<file path="src/rtl/taus_sampler_if.sv">
// Stream-side bundle of taus_sampler: three component words in, buffered
// uniform samples out with valid/ready, plus occupancy and warm-up status.
interface taus_sampler_if #(
    parameter int AW = 3
) ();
    logic        en;
    logic [31:0] taus0;
    logic [31:0] taus1;
    logic [31:0] taus2;
    logic [31:0] out_data;
    logic        out_valid;
    logic        out_ready;
    logic [AW:0] level;
    logic        warm_done;

    modport master (
        output en, taus0, taus1, taus2, out_ready,
        input  out_data, out_valid, level, warm_done
    );
    modport slave (
        input  en, taus0, taus1, taus2, out_ready,
        output out_data, out_valid, level, warm_done
    );
endinterface

</file>
<file path="src/rtl/taus_sampler.sv">
// Combines three Tausworthe component words, skips a warm-up period, decimates,
// and buffers samples in a show-ahead FIFO. Optional drop counter: TAUS_SAMPLER_STATS_EN.
module taus_sampler #(
    parameter int WARMUP = 16,
    parameter int DECIM  = 1,
    parameter int DEPTH  = 8,
    parameter int AW     = 3
) (
    input  logic          clk,
    input  logic          rst_n,
    taus_sampler_if.slave bus
`ifdef TAUS_SAMPLER_STATS_EN
    , output logic [15:0] drop_cnt
`endif
);
    localparam logic [0:0]  ST_WARM  = 1'b0;
    localparam logic [0:0]  ST_RUN   = 1'b1;
    localparam logic [AW:0] FULL_LVL = (AW+1)'(DEPTH);

    logic [0:0]    state;
    logic [15:0]   warm_cnt;
    logic [7:0]    dec_cnt;
    logic [31:0]   mem [DEPTH];
    logic [AW-1:0] wr_ptr;
    logic [AW-1:0] rd_ptr;
    logic [AW:0]   count;
    logic [31:0]   comb;
    logic          run;
    logic          cap;
    logic          pop;
    logic          push;

    assign comb = bus.taus0 ^ bus.taus1 ^ bus.taus2;
    // With no warm-up the first cycle out of reset already samples, so the
    // registered state is bypassed; warm_done still follows the state register.
    assign run  = (state == ST_RUN) || (WARMUP == 0);
    assign cap  = run && bus.en && (dec_cnt == 8'd0);
    assign pop  = (count != '0) && bus.out_ready;
    assign push = cap && ((count != FULL_LVL) || pop);

    always_ff @(posedge clk or negedge rst_n) begin
        if (!rst_n) begin
            state    <= ST_WARM;
            warm_cnt <= '0;
        end else if (state == ST_WARM) begin
            if (WARMUP == 0) begin
                state <= ST_RUN;
            end else if (bus.en) begin
                warm_cnt <= warm_cnt + 16'd1;
                if (warm_cnt == 16'(WARMUP - 1))
                    state <= ST_RUN;
            end
        end
    end

    // Advances on every enabled RUN cycle, whether or not the capture is stored.
    always_ff @(posedge clk or negedge rst_n) begin
        if (!rst_n)
            dec_cnt <= '0;
        else if (run && bus.en)
            dec_cnt <= (dec_cnt == 8'(DECIM - 1)) ? 8'd0 : dec_cnt + 8'd1;
    end

    always_ff @(posedge clk or negedge rst_n) begin
        if (!rst_n) begin
            for (int i = 0; i < DEPTH; i++)
                mem[i] <= '0;
            wr_ptr <= '0;
            rd_ptr <= '0;
            count  <= '0;
        end else begin
            if (push) begin
                mem[wr_ptr] <= comb;
                wr_ptr      <= wr_ptr + 1'b1;
            end
            if (pop)
                rd_ptr <= rd_ptr + 1'b1;
            case ({push, pop})
                2'b10:   count <= count + 1'b1;
                2'b01:   count <= count - 1'b1;
                default: count <= count;
            endcase
        end
    end

`ifdef TAUS_SAMPLER_STATS_EN
    always_ff @(posedge clk or negedge rst_n) begin
        if (!rst_n)
            drop_cnt <= '0;
        else if (cap && !push && (drop_cnt != 16'hFFFF))
            drop_cnt <= drop_cnt + 16'd1;
    end
`endif

    assign bus.out_data  = mem[rd_ptr];
    assign bus.out_valid = (count != '0);
    assign bus.level     = count;
    assign bus.warm_done = (state == ST_RUN);
endmodule

</file>
<file path="src/flat_wrapper.sv">
// flat-port wrapper written by rule: the top's interface ports become plain ports
module taus_sampler_flat 
#(
    parameter int WARMUP = 16,
    parameter int DECIM  = 1,
    parameter int DEPTH  = 8,
    parameter int AW     = 3
)
  (clk, rst_n, bus_en, bus_taus0, bus_taus1, bus_taus2, bus_out_ready, bus_out_data, bus_out_valid, bus_level, bus_warm_done);
  taus_sampler_if #(.AW(AW)) bus_i ();
  input  logic clk;
  input  logic rst_n;
  input wire logic [$bits(bus_i.en)-1:0] bus_en;
  input wire logic [$bits(bus_i.taus0)-1:0] bus_taus0;
  input wire logic [$bits(bus_i.taus1)-1:0] bus_taus1;
  input wire logic [$bits(bus_i.taus2)-1:0] bus_taus2;
  input wire logic [$bits(bus_i.out_ready)-1:0] bus_out_ready;
  output wire logic [$bits(bus_i.out_data)-1:0] bus_out_data;
  output wire logic [$bits(bus_i.out_valid)-1:0] bus_out_valid;
  output wire logic [$bits(bus_i.level)-1:0] bus_level;
  output wire logic [$bits(bus_i.warm_done)-1:0] bus_warm_done;
  assign bus_i.en = bus_en;
  assign bus_i.taus0 = bus_taus0;
  assign bus_i.taus1 = bus_taus1;
  assign bus_i.taus2 = bus_taus2;
  assign bus_i.out_ready = bus_out_ready;
  assign bus_out_data = bus_i.out_data;
  assign bus_out_valid = bus_i.out_valid;
  assign bus_level = bus_i.level;
  assign bus_warm_done = bus_i.warm_done;
  taus_sampler #(.WARMUP(WARMUP), .DECIM(DECIM), .DEPTH(DEPTH), .AW(AW)) u_core (.clk(clk), .rst_n(rst_n), .bus(bus_i));
endmodule
</file>
<file path="config.mk">
export PLATFORM = ihp-sg13g2
export DESIGN_NAME = taus_sampler_flat
export DESIGN_NICKNAME = d
export VERILOG_FILES = /design/src/rtl/taus_sampler_if.sv /design/src/rtl/taus_sampler.sv /design/src/flat_wrapper.sv
export SDC_FILE = /design/constraint.sdc
export NUM_CORES = 1
export LEC_CHECK = 0
export ABC_CLOCK_PERIOD_IN_PS = 3050
export CORE_UTILIZATION = 55
export CTS_CLUSTER_SIZE = 4
export DETAILED_ROUTE_END_ITERATION = 12
export DONT_BUFFER_PORTS = 1
export PLACE_DENSITY = 0.74
export SYNTH_ARGS = -nofsm -noshare
export SYNTH_HDL_FRONTEND = slang
export SYNTH_SLANG_ARGS = --single-unit
export TNS_END_PERCENT = 1
</file>
<file path="constraint.sdc">
create_clock -name clk -period 3.05 [get_ports clk]
set_clock_uncertainty 0.1 [all_clocks]
set_input_delay 0.4575 -clock clk [delete_from_list [all_inputs] [get_ports clk]]
set_output_delay 0.4575 -clock clk [all_outputs]
set_load 0.01 [all_outputs]
</file>
==> results of run 1 <==
[stage by stage]
| stage | std cells | area, µm² | hold WS (ns) | power, µW |
|---|---|---|---|---|
| after floorplan | 887 | 25090 | 0.1585 | 7233 |
| after global placement | 899 | 24790 | 0.1705 | 7492 |
| after detailed placement | 899 | 24790 | 0.1752 | 7510 |
| after CTS | 997 | 29170 | 0.07161 | 13640 |
| after global routing | 997 | 29170 | 0.06196 | 13920 |
| final | 997 | 29170 | 0.09298 | 13600 |
[where the power goes]
| group | total (µW) | switching (µW) | internal [µW] |
|---|---|---|---|
| Clock | 6140 | 1560 | 4570 |
| Combinational | 1800 | 618 | 1190 |
| Sequential | 5660 | 168 | 5500 |
[worst min path at each step]
stage          cells after the start  slack, ns            endpoint
2_1_floorplan                      1       0.16   u_core.dec_cnt[7]
3_3_place_gp                       1       0.17   u_core.dec_cnt[7]
3_5_place_dp                       1       0.18  u_core.warm_cnt[3]
4_1_cts                            2       0.07  u_core.warm_cnt[1]
5_1_grt                            2       0.06  u_core.warm_cnt[1]
6_report                           2       0.09  u_core.warm_cnt[1]
[sequential cells by signal, indices dropped and copies added, names as in the netlist]
register	flops
u_core.dec_cnt	8
u_core.bus.warm_done	1
u_core.warm_cnt	16
u_core.rd_ptr	3
u_core.bus.level	4
u_core.mem	256
u_core.wr_ptr	3
[final cells by class]
cell class | instances | area, µm²
Clock buffer | 97 | 4378
Multi-Input combinational cell | 531 | 9948
Inverter | 7 | 38.10
Clock inverter | 1 | 5.443
Timing Repair Buffer | 70 | 546.1
Sequential cell | 291 | 14260
Fill cell | 1782 | 15940
[worst register-to-register path, delay by kind of cell, from the launching register on]
family | cells | stage delay [ns]
buf+inv | 2 | 0.52
flops | 1 | 0.27
mux | 1 | 0.19
simple gates | 3 | 0.93
[logic make-up after synthesis]
family | count (synthesis) | share of synthesized area [%]
mux | 355 | 30.76
compound gates | 4 | 0.1734
simple gates | 75 | 3.102
xor+xnor | 97 | 5.611
buf+inv | 65 | 3.536
flops | 291 | 56.82
[Yosys cell counts (all sizes together)]
library cell  count
dfrbpq          291
and2              1
nand2b            6
mux4             64
nor4             12
xor2              7
nand3b            1
nor2              9
or3               1
nand3             9
or2               1
xnor2            90
nand4             8
nor3              8
a221oi            1
nand2            14
a22oi             1
nor2b             1
a21oi             1
o21ai             1
mux2            291
inv               7
and3              1
buf              58
or4               3
[per-layer routing]
metal	vias to the layer above	GRT usage (%)	share of wire [%]	wire (µm)
Metal1	3782	-	-	-
Metal5	-	0	0	0
Metal2	3546	20.69	52	20990
Metal3	58	14.92	47	19160
Metal4	0	0	1.0	407
==> metrics, run 1 <==
crit-path most repeated cell buf_1; Setup WS pre-CTS 0.7497 ns; commonest cells after routing, fill and taps aside 291 x mux2_1, 291 x dfrbpq_1, 96 x buf_16, 90 x xnor2_1, 64 x mux4_1; synthesized area per cell 28.29 µm²; r2r setup slk 0.92 ns; Starting DRT DRC Count 341; Crit path max-delay family buffers and inverters; vias in the first global route 8266; Worst-Margin Slew 0.6065 ns; CP max FO 7; CP Cell Sequence buf_1 -> buf_1 -> mux4_1 -> mux2_1; Pins Over Slew Limit 0; Worst Setup EP bus_out_data[24]; Crit Path Class flip-flop to primary output; core box area 0.04511 mm²; setup_tns 0 ns; r2r startpoint u_core.bus.warm_done; Ys Warns 1; port bufs 0; via count 7386; Synth cell types 30; worst-skew pair later-pin latency 0.39 ns; sequential share of the synthesized area 56.82%; Antenna diodes 0; crit end category primary output; Yosys top cell by area dfrbpq_1; critical path arrival 1.88 ns; cts repair resizes 0; # rows 56; slowest CP cell buf_1; PwrDens 466.4 mW/mm²; Worst Path Buf+Inv 2; maximum vdd drop 7.802 mV; largest net degree at the start of global routing 292; global-route wire length before repair 62540 µm; DRC viols 0; Clock Path Buffers 3; GRT overflow 0; crit path launch u_core.rd_ptr[0]; Routed WL 40560 µm; max-fanout violation count 1; drt pass-1 iters 4; required time worst endpoint 2.49 ns; RSZ-0062 raised after global routing no; Hold Startpoint bus_en; Worst R2R Path Depth 6; GPL Wtd Cong 0.5103; initial antenna violation count 0; mapped cell area 0.02509 mm²; Slew headroom 75.81%; Initial Util 55.62%; fin crit share 79.96%; leak pwr 1.286 µW; status finished, violations left; CP Depth 4; cts hold-fix bufs 0; clk sinks 291; #FFs+latches synth 291; # Taps 0; Post-CTS Repair Setup Buffers 0; final setup fails 0; Synth area leaders dfrbpq_1 57%, mux2_1 21%, mux4_1 9.7%; Avg WL per Cell 40.68 µm; fin worst setup slack 0.6112 ns; Syn Nets 987; Final Util 64.66%; post-route ant nets 0; top-area cell type share of the netlist area 56.82%; failing checks max-fanout violations; R2R Path End u_core.mem[22]; HP Class primary input to flip-flop; die outline area 0.06180 mm²; post-DP HPWL 26580 µm; GRT Util Overall 8.772%; CTS tree built; minimum clock period 2.439 ns; htree depth 4; # IOs 138; Max Fclk 410.0 MHz; CTS buffer count 90; synthesis-to-finish area growth 16.26%; max cap viols 0; Die Span X 248.6 µm; Worst setup SP type flip-flop; die height 248.6 µm; highest cell delay on the worst timing path 0.38 ns; CTS clk-pin slew, worst paths 0.02 ns; fraction of layout cells with a size suffix above 1 12.04%; cell count after synthesis 887; Clock Tree Root buf_8; Fin. Hold Viols 0; via/cell ratio 7.408; final net count 1091
Power figures use the tool's default switching activity.
==> inputs of run 2 (changes only) <==
- ABC_CLOCK_PERIOD_IN_PS: 3050 -> 2150
- PLACE_DENSITY: 0.74 -> 0.77
- clock period: 3.05 -> 2.15 ns (I/O delays scaled with it)
==> run 2 against run 1 <==
Against the previous run:
- critical path type is now primary input to flip-flop
- largest power group unchanged
- register-to-register slack got worse by 0.74 ns
- first-iteration DRC count increased by 14%
- core utilization increased by 0.45 points
- worst setup slack got worse by 0.43 ns
- sequential share of layout area decreased by 0.34 points
- count of clock-buffer cells in the layout unchanged
- flip-flop and latch count unchanged
- routed wire length increased by 0.75%
- total power increased by 42%
- critical path depth increased by 4
- die area unchanged
- the flow finishes with violations (negative hold slack, max-fanout violations)
- critical endpoint is now u_core.mem[184]
- via count increased by 0.15%
==> metrics, run 2 (synthesis gave the netlist of run 1 again) <==
r2r setup slk 0.18 ns (-0.74 ns); PwrDens 659.4 mW/mm² (+41%); port bufs 0 (unchanged); Clock Tree Root buf_8; htree depth 4 (unchanged); initial antenna violation count 0 (unchanged); r2r startpoint u_core.dec_cnt[5]; DRC viols 0 (unchanged); largest net degree at the start of global routing 292 (unchanged); Min Hold Slack -0.02425 ns (-0.1172 ns); fraction of layout cells with a size suffix above 1 15.24% (+3.2 points); failing checks negative hold slack, max-fanout violations; Clock Path Buffers 3 (unchanged); CTS tree built; Placement Cell Area 0.02489 mm² (+0.42%); critical path arrival 2.13 ns (+0.25 ns); post-DP HPWL 26390 µm (-0.70%); via/cell ratio 7.368 (-0.55%); maximum vdd drop 9.091 mV (+17%); post-route ant nets 0 (unchanged); setup_tns 0 ns (unchanged); Worst setup SP type primary input; Antenna diodes 0 (unchanged); Finished Cell Area 0.02937 mm² (+0.69%); biggest regs u_core.mem x256, u_core.warm_cnt x16, u_core.dec_cnt x8; via count 7397 (+0.15%); CP max FO 8 (+1); Slew headroom 80.52% (+4.7 points); GPL Wtd Cong 0.5108 (about the same); Pins Over Slew Limit 0 (unchanged); # Taps 0 (unchanged); R2R Path End u_core.mem[184]; CTS buffer count 90 (unchanged); Die Span X 248.6 µm (unchanged); max-fanout violation count 1 (unchanged); HP Class primary input to async pin; commonest cells after routing, fill and taps aside 291 x mux2_1, 291 x dfrbpq_1, 96 x buf_16, 90 x xnor2_1, 64 x mux4_1; Worst-Margin Slew 0.4884 ns (-0.1180 ns); RSZ-0062 raised after global routing no; max reg flops 256 (unchanged); leak pwr 1.273 µW (-1.1%); final net count 1098 (+0.64%); Starting DRT DRC Count 388 (+14%); Routed WL 40860 µm (+0.75%); minimum clock period 1.968 ns; drt pass-1 iters 4 (unchanged); # rows 56 (unchanged); Crit Path Class primary input to flip-flop; Max Fclk 508.1 MHz; max cap viols 0 (unchanged); die outline area 0.06180 mm² (unchanged); Fin. Hold Viols 14 (+14); fin crit share 91.53%; number of fill cells 1793 (+0.62%); die height 248.6 µm (unchanged); GRT Util Overall 8.811% (+0.039 points); GRT overflow 0 (unchanged); # IOs 138 (unchanged); CTS clk-pin slew, worst paths 0.02 ns (about the same); Avg WL per Cell 40.70 µm (about the same); status finished, violations left; Initial Util 55.62% (unchanged); Most flops, register u_core.mem; global-route wire length before repair 63100 µm (+0.90%); final setup fails 0 (unchanged); required time worst endpoint 2.31 ns (-0.18 ns); Worst R2R Path Depth 7 (+1); core box area 0.04511 mm² (unchanged); clk sinks 291 (unchanged); crit end category flip-flop; synthesis-to-finish area growth 17.07%; vias in the first global route 8456 (+2.3%); worst-skew pair later-pin latency 0.42 ns (+0.03 ns); Post-CTS Repair Setup Buffers 0 (unchanged)
-- run 2: where the power goes --
| part | internal, µW | switching (µW) |
|---|---|---|
| sequential | 7790 | 220 |
| combinational | 1720 | 902 |
| clock | 6490 | 2240 |
-- run 2: stage by stage --
step / cells / power [µW] / util [%] / setup WS [ns]
CTS: 1001 / 19400 / 64.97 / 0.09377
floorplan: 887 / 10260 / - / 0.4697
global route: 1004 / 19830 / 65.11 / 0.005364
global placement: 901 / 10650 / 55.18 / 0.2304
detailed placement: 901 / 10670 / 55.18 / 0.2098
finish: 1004 / 19370 / 65.11 / 0.1820
-- run 2: area by class of cell --
type / instances / area [µm²] / share of cell area (%)
multi-input cells: 531 / 9948 / 33.87
clock inverters: 1 / 5.443 / 0.01853
repair buffers: 77 / 747.5 / 2.545
clock buffers: 97 / 4378 / 14.91
flip-flops and latches: 291 / 14260 / 48.53
inverters: 7 / 38.10 / 0.1297
-- run 2: critical path: stages --
cell and delay, ns:
dlygate4sd3_1 0.39, nand2_1 0.13, or3_1 0.25, buf_2 0.17, nor4_2 0.25, buf_1 0.19, buf_2 0.21, mux2_1 0.20
-- run 2: repair_timing --
item / 4_1_cts / 5_1_grt
endpoints found under the setup margin: 0 / 26
gates resized for setup: 0 / 7
hold buffers: 2 / 3
hold endpoints to repair: 6 / 17
-- run 2: how the worst max path moves through the flow --
stage | from | to | slack (ns) | depth (start not counted)
after floorplan | bus_en | u_core.mem[32] | 0.47 | 8
after global placement | bus_en | u_core.mem[184] | 0.23 | 7
after detailed placement | bus_en | u_core.mem[177] | 0.21 | 7
after CTS | u_core.rd_ptr[0] | bus_out_data[16] | 0.09 | 5
after global routing | u_core.dec_cnt[5] | u_core.mem[184] | 0.005 | 7
final | bus_en | u_core.mem[184] | 0.18 | 8
-- run 2: metal layers --
layer / share of wire (%) / wire (µm) / vias to the layer above / global-route usage (%)
Metal5: 0.11 / 43 / - / 0
Metal4: 0.49 / 199 / 2 / 0.02818
Metal3: 46 / 18830 / 41 / 14.57
Metal2: 53 / 21790 / 3567 / 21.28
Metal1: - / - / 3787 / -
==> inputs of run 3 (changes only) <==
- CORE_ASPECT_RATIO: default -> 1.5
- REMOVE_ABC_BUFFERS: default -> 1
==> run 3 against run 2 <==
Against the previous run:
- the run still ends with negative hold slack, max-fanout violations unresolved
- sequential power about the same
- register-to-register slack improved by 0.098 ns
- worst hold slack improved by 0.0042 ns
- largest power group unchanged
==> metrics, run 3 (synthesis gave the netlist of run 1 again) <==
r2r setup slk 0.28 ns (+0.10 ns); fin worst setup slack 0.1648 ns (-0.01724 ns); Metal2 wire length 22900 µm (+5.1%); core box area 0.04466 mm² (-1.0%); Max Fclk 503.7 MHz (-0.87%); Clock Tree Root buf_8; via count 7470 (+0.99%); leading cell type in the layout, fill and taps excluded mux2_1; HP Class primary input to async pin; final setup fails 0 (unchanged); # IOs 138 (unchanged); die outline area 0.06211 mm² (+0.50%); Slew headroom 81.48% (+0.96 points); WL Metal4 202 µm (+1.5%); global-route wire length before repair 63860 µm (+1.2%); post-DP HPWL 27050 µm (+2.5%); drt pass-1 iters 4 (unchanged); max-fanout violation count 1 (unchanged); CP max FO 8 (unchanged); max reg flops 256 (unchanged); PwrDens 659.6 mW/mm² (about the same); biggest regs u_core.mem x256, u_core.warm_cnt x16, u_core.dec_cnt x8; Worst-Margin Slew 0.4643 ns (-0.02414 ns); worst-skew pair later-pin latency 0.39 ns (-0.03 ns); Antenna diodes 0 (unchanged); leak pwr 1.249 µW (-1.8%); fin crit share 92.33% (+0.80 points); R2R Path End u_core.mem[29]; die height 296.6 µm (+19%); critical path arrival 1.56 ns (-0.57 ns); synthesis-to-finish area growth 17.12% (about the same); commonest cells after routing, fill and taps aside 291 x mux2_1, 290 x dfrbpq_1, 96 x buf_16, 90 x xnor2_1, 64 x mux4_1; Routed Metal3 length 18070 µm (-4.0%); required time worst endpoint 1.73 ns (-0.58 ns); clk sinks 291 (unchanged); Crit Path Class flip-flop to primary output; final net count 1105 (+0.64%); CTS clk-pin slew, worst paths 0.02 ns (about the same); # Taps 0 (unchanged); Setup WS pre-CTS 0.2929 ns (+0.08305 ns); Fin. Hold Viols 5 (-9); Pins Over Slew Limit 0 (unchanged); maximum vdd drop 6.818 mV (-25%); Starting DRT DRC Count 438 (+13%); Avg WL per Cell 40.72 µm (about the same); GPL Wtd Cong 0.5165 (+1.1%); GRT overflow 0 (unchanged); Worst R2R Path Depth 7 (unchanged); CTS buffer count 90 (unchanged); port bufs 0 (unchanged); failing checks negative hold slack, max-fanout violations; minimum clock period 1.985 ns (+0.01724 ns); fraction of layout cells with a size suffix above 1 13.75% (-1.5 points); Initial Util 56.18% (+0.56 points); Routed WL 41170 µm (+0.75%); r2r startpoint u_core.dec_cnt[5]; Clock Path Buffers 3 (unchanged); Most flops, register u_core.mem; CTS tree built; via/cell ratio 7.389 (+0.29%); crit end category primary output; Worst setup SP type flip-flop; max cap viols 0 (unchanged); status finished, violations left; vias in the first global route 8478 (+0.26%); # rows 68 (+21%); htree depth 4 (unchanged); post-route ant nets 0 (unchanged); Die Span X 209.4 µm (-16%); overall power 19380 µW (about the same); GRT Util Overall 8.853% (+0.042 points); initial antenna violation count 0 (unchanged); DRC viols 0 (unchanged); RSZ-0062 raised after global routing no; largest net degree at the start of global routing 292 (unchanged); Min Hold Slack -0.02009 ns (+0.004161 ns)
[run 3: metrics by stage]
stage	util [%]	area, µm²	TNS (ns)	std cells
after global placement	55.91	24970	0	911
after floorplan	-	24240	-88.46	829
after detailed placement	55.91	24970	0	911
final	65.80	29390	0	1011
after CTS	65.79	29390	0	1011
after global routing	65.80	29390	0	1011
[run 3: repair_timing]
item	4_1_cts	5_1_grt
hold endpoints to repair	7	0
hold buffers	2	0
resized for setup	0	1
setup endpoints to repair	0	1
setup buffers	0	0
[run 3: routing by layer]
metal   vias up  part of all wire, %  GRT usage (%)
Metal4        0                 0.49              0
Metal1     3811                    -              -
Metal3       32                   44          13.79
Metal5        -                    0              0
Metal2     3627                   56          22.54
[run 3: area by class of cell]
| cell class | count | area, µm² |
|---|---|---|
| multi-input combinational | 531 | 9948 |
| clock inverter | 1 | 5.443 |
| inverter | 7 | 38.10 |
| fill | 1729 | 15280 |
| sequential | 291 | 14260 |
| timing repair buffer | 84 | 760.2 |
| clock buffer | 97 | 4378 |
[run 3: worst max path at each step]
| stage | startpoint | endpoint | slack [ns] | cells after the start |
|---|---|---|---|---|
| floorplan | u_core.rd_ptr[0] | bus_out_data[0] | -0.91 | 2 |
| global placement | bus_en | u_core.mem[236] | 0.34 | 6 |
| detailed placement | bus_en | u_core.mem[243] | 0.29 | 6 |
| CTS | u_core.rd_ptr[0] | bus_out_data[0] | 0.008 | 4 |
| global route | u_core.rd_ptr[1] | bus_out_data[10] | 0.02 | 4 |
| finish | u_core.rd_ptr[0] | bus_out_data[0] | 0.16 | 4 |
[run 3: worst max-delay path: stages (launching register included)]
cell	delay, ns
dfrbpq_2	0.27
buf_8	0.14
buf_1	0.24
mux4_1	0.32
mux2_1	0.20
[run 3: report_power, final]
group,switching [µW],internal [µW]
registers,226,7800
logic,905,1720
clock network,2250,6490
total,3380,16000
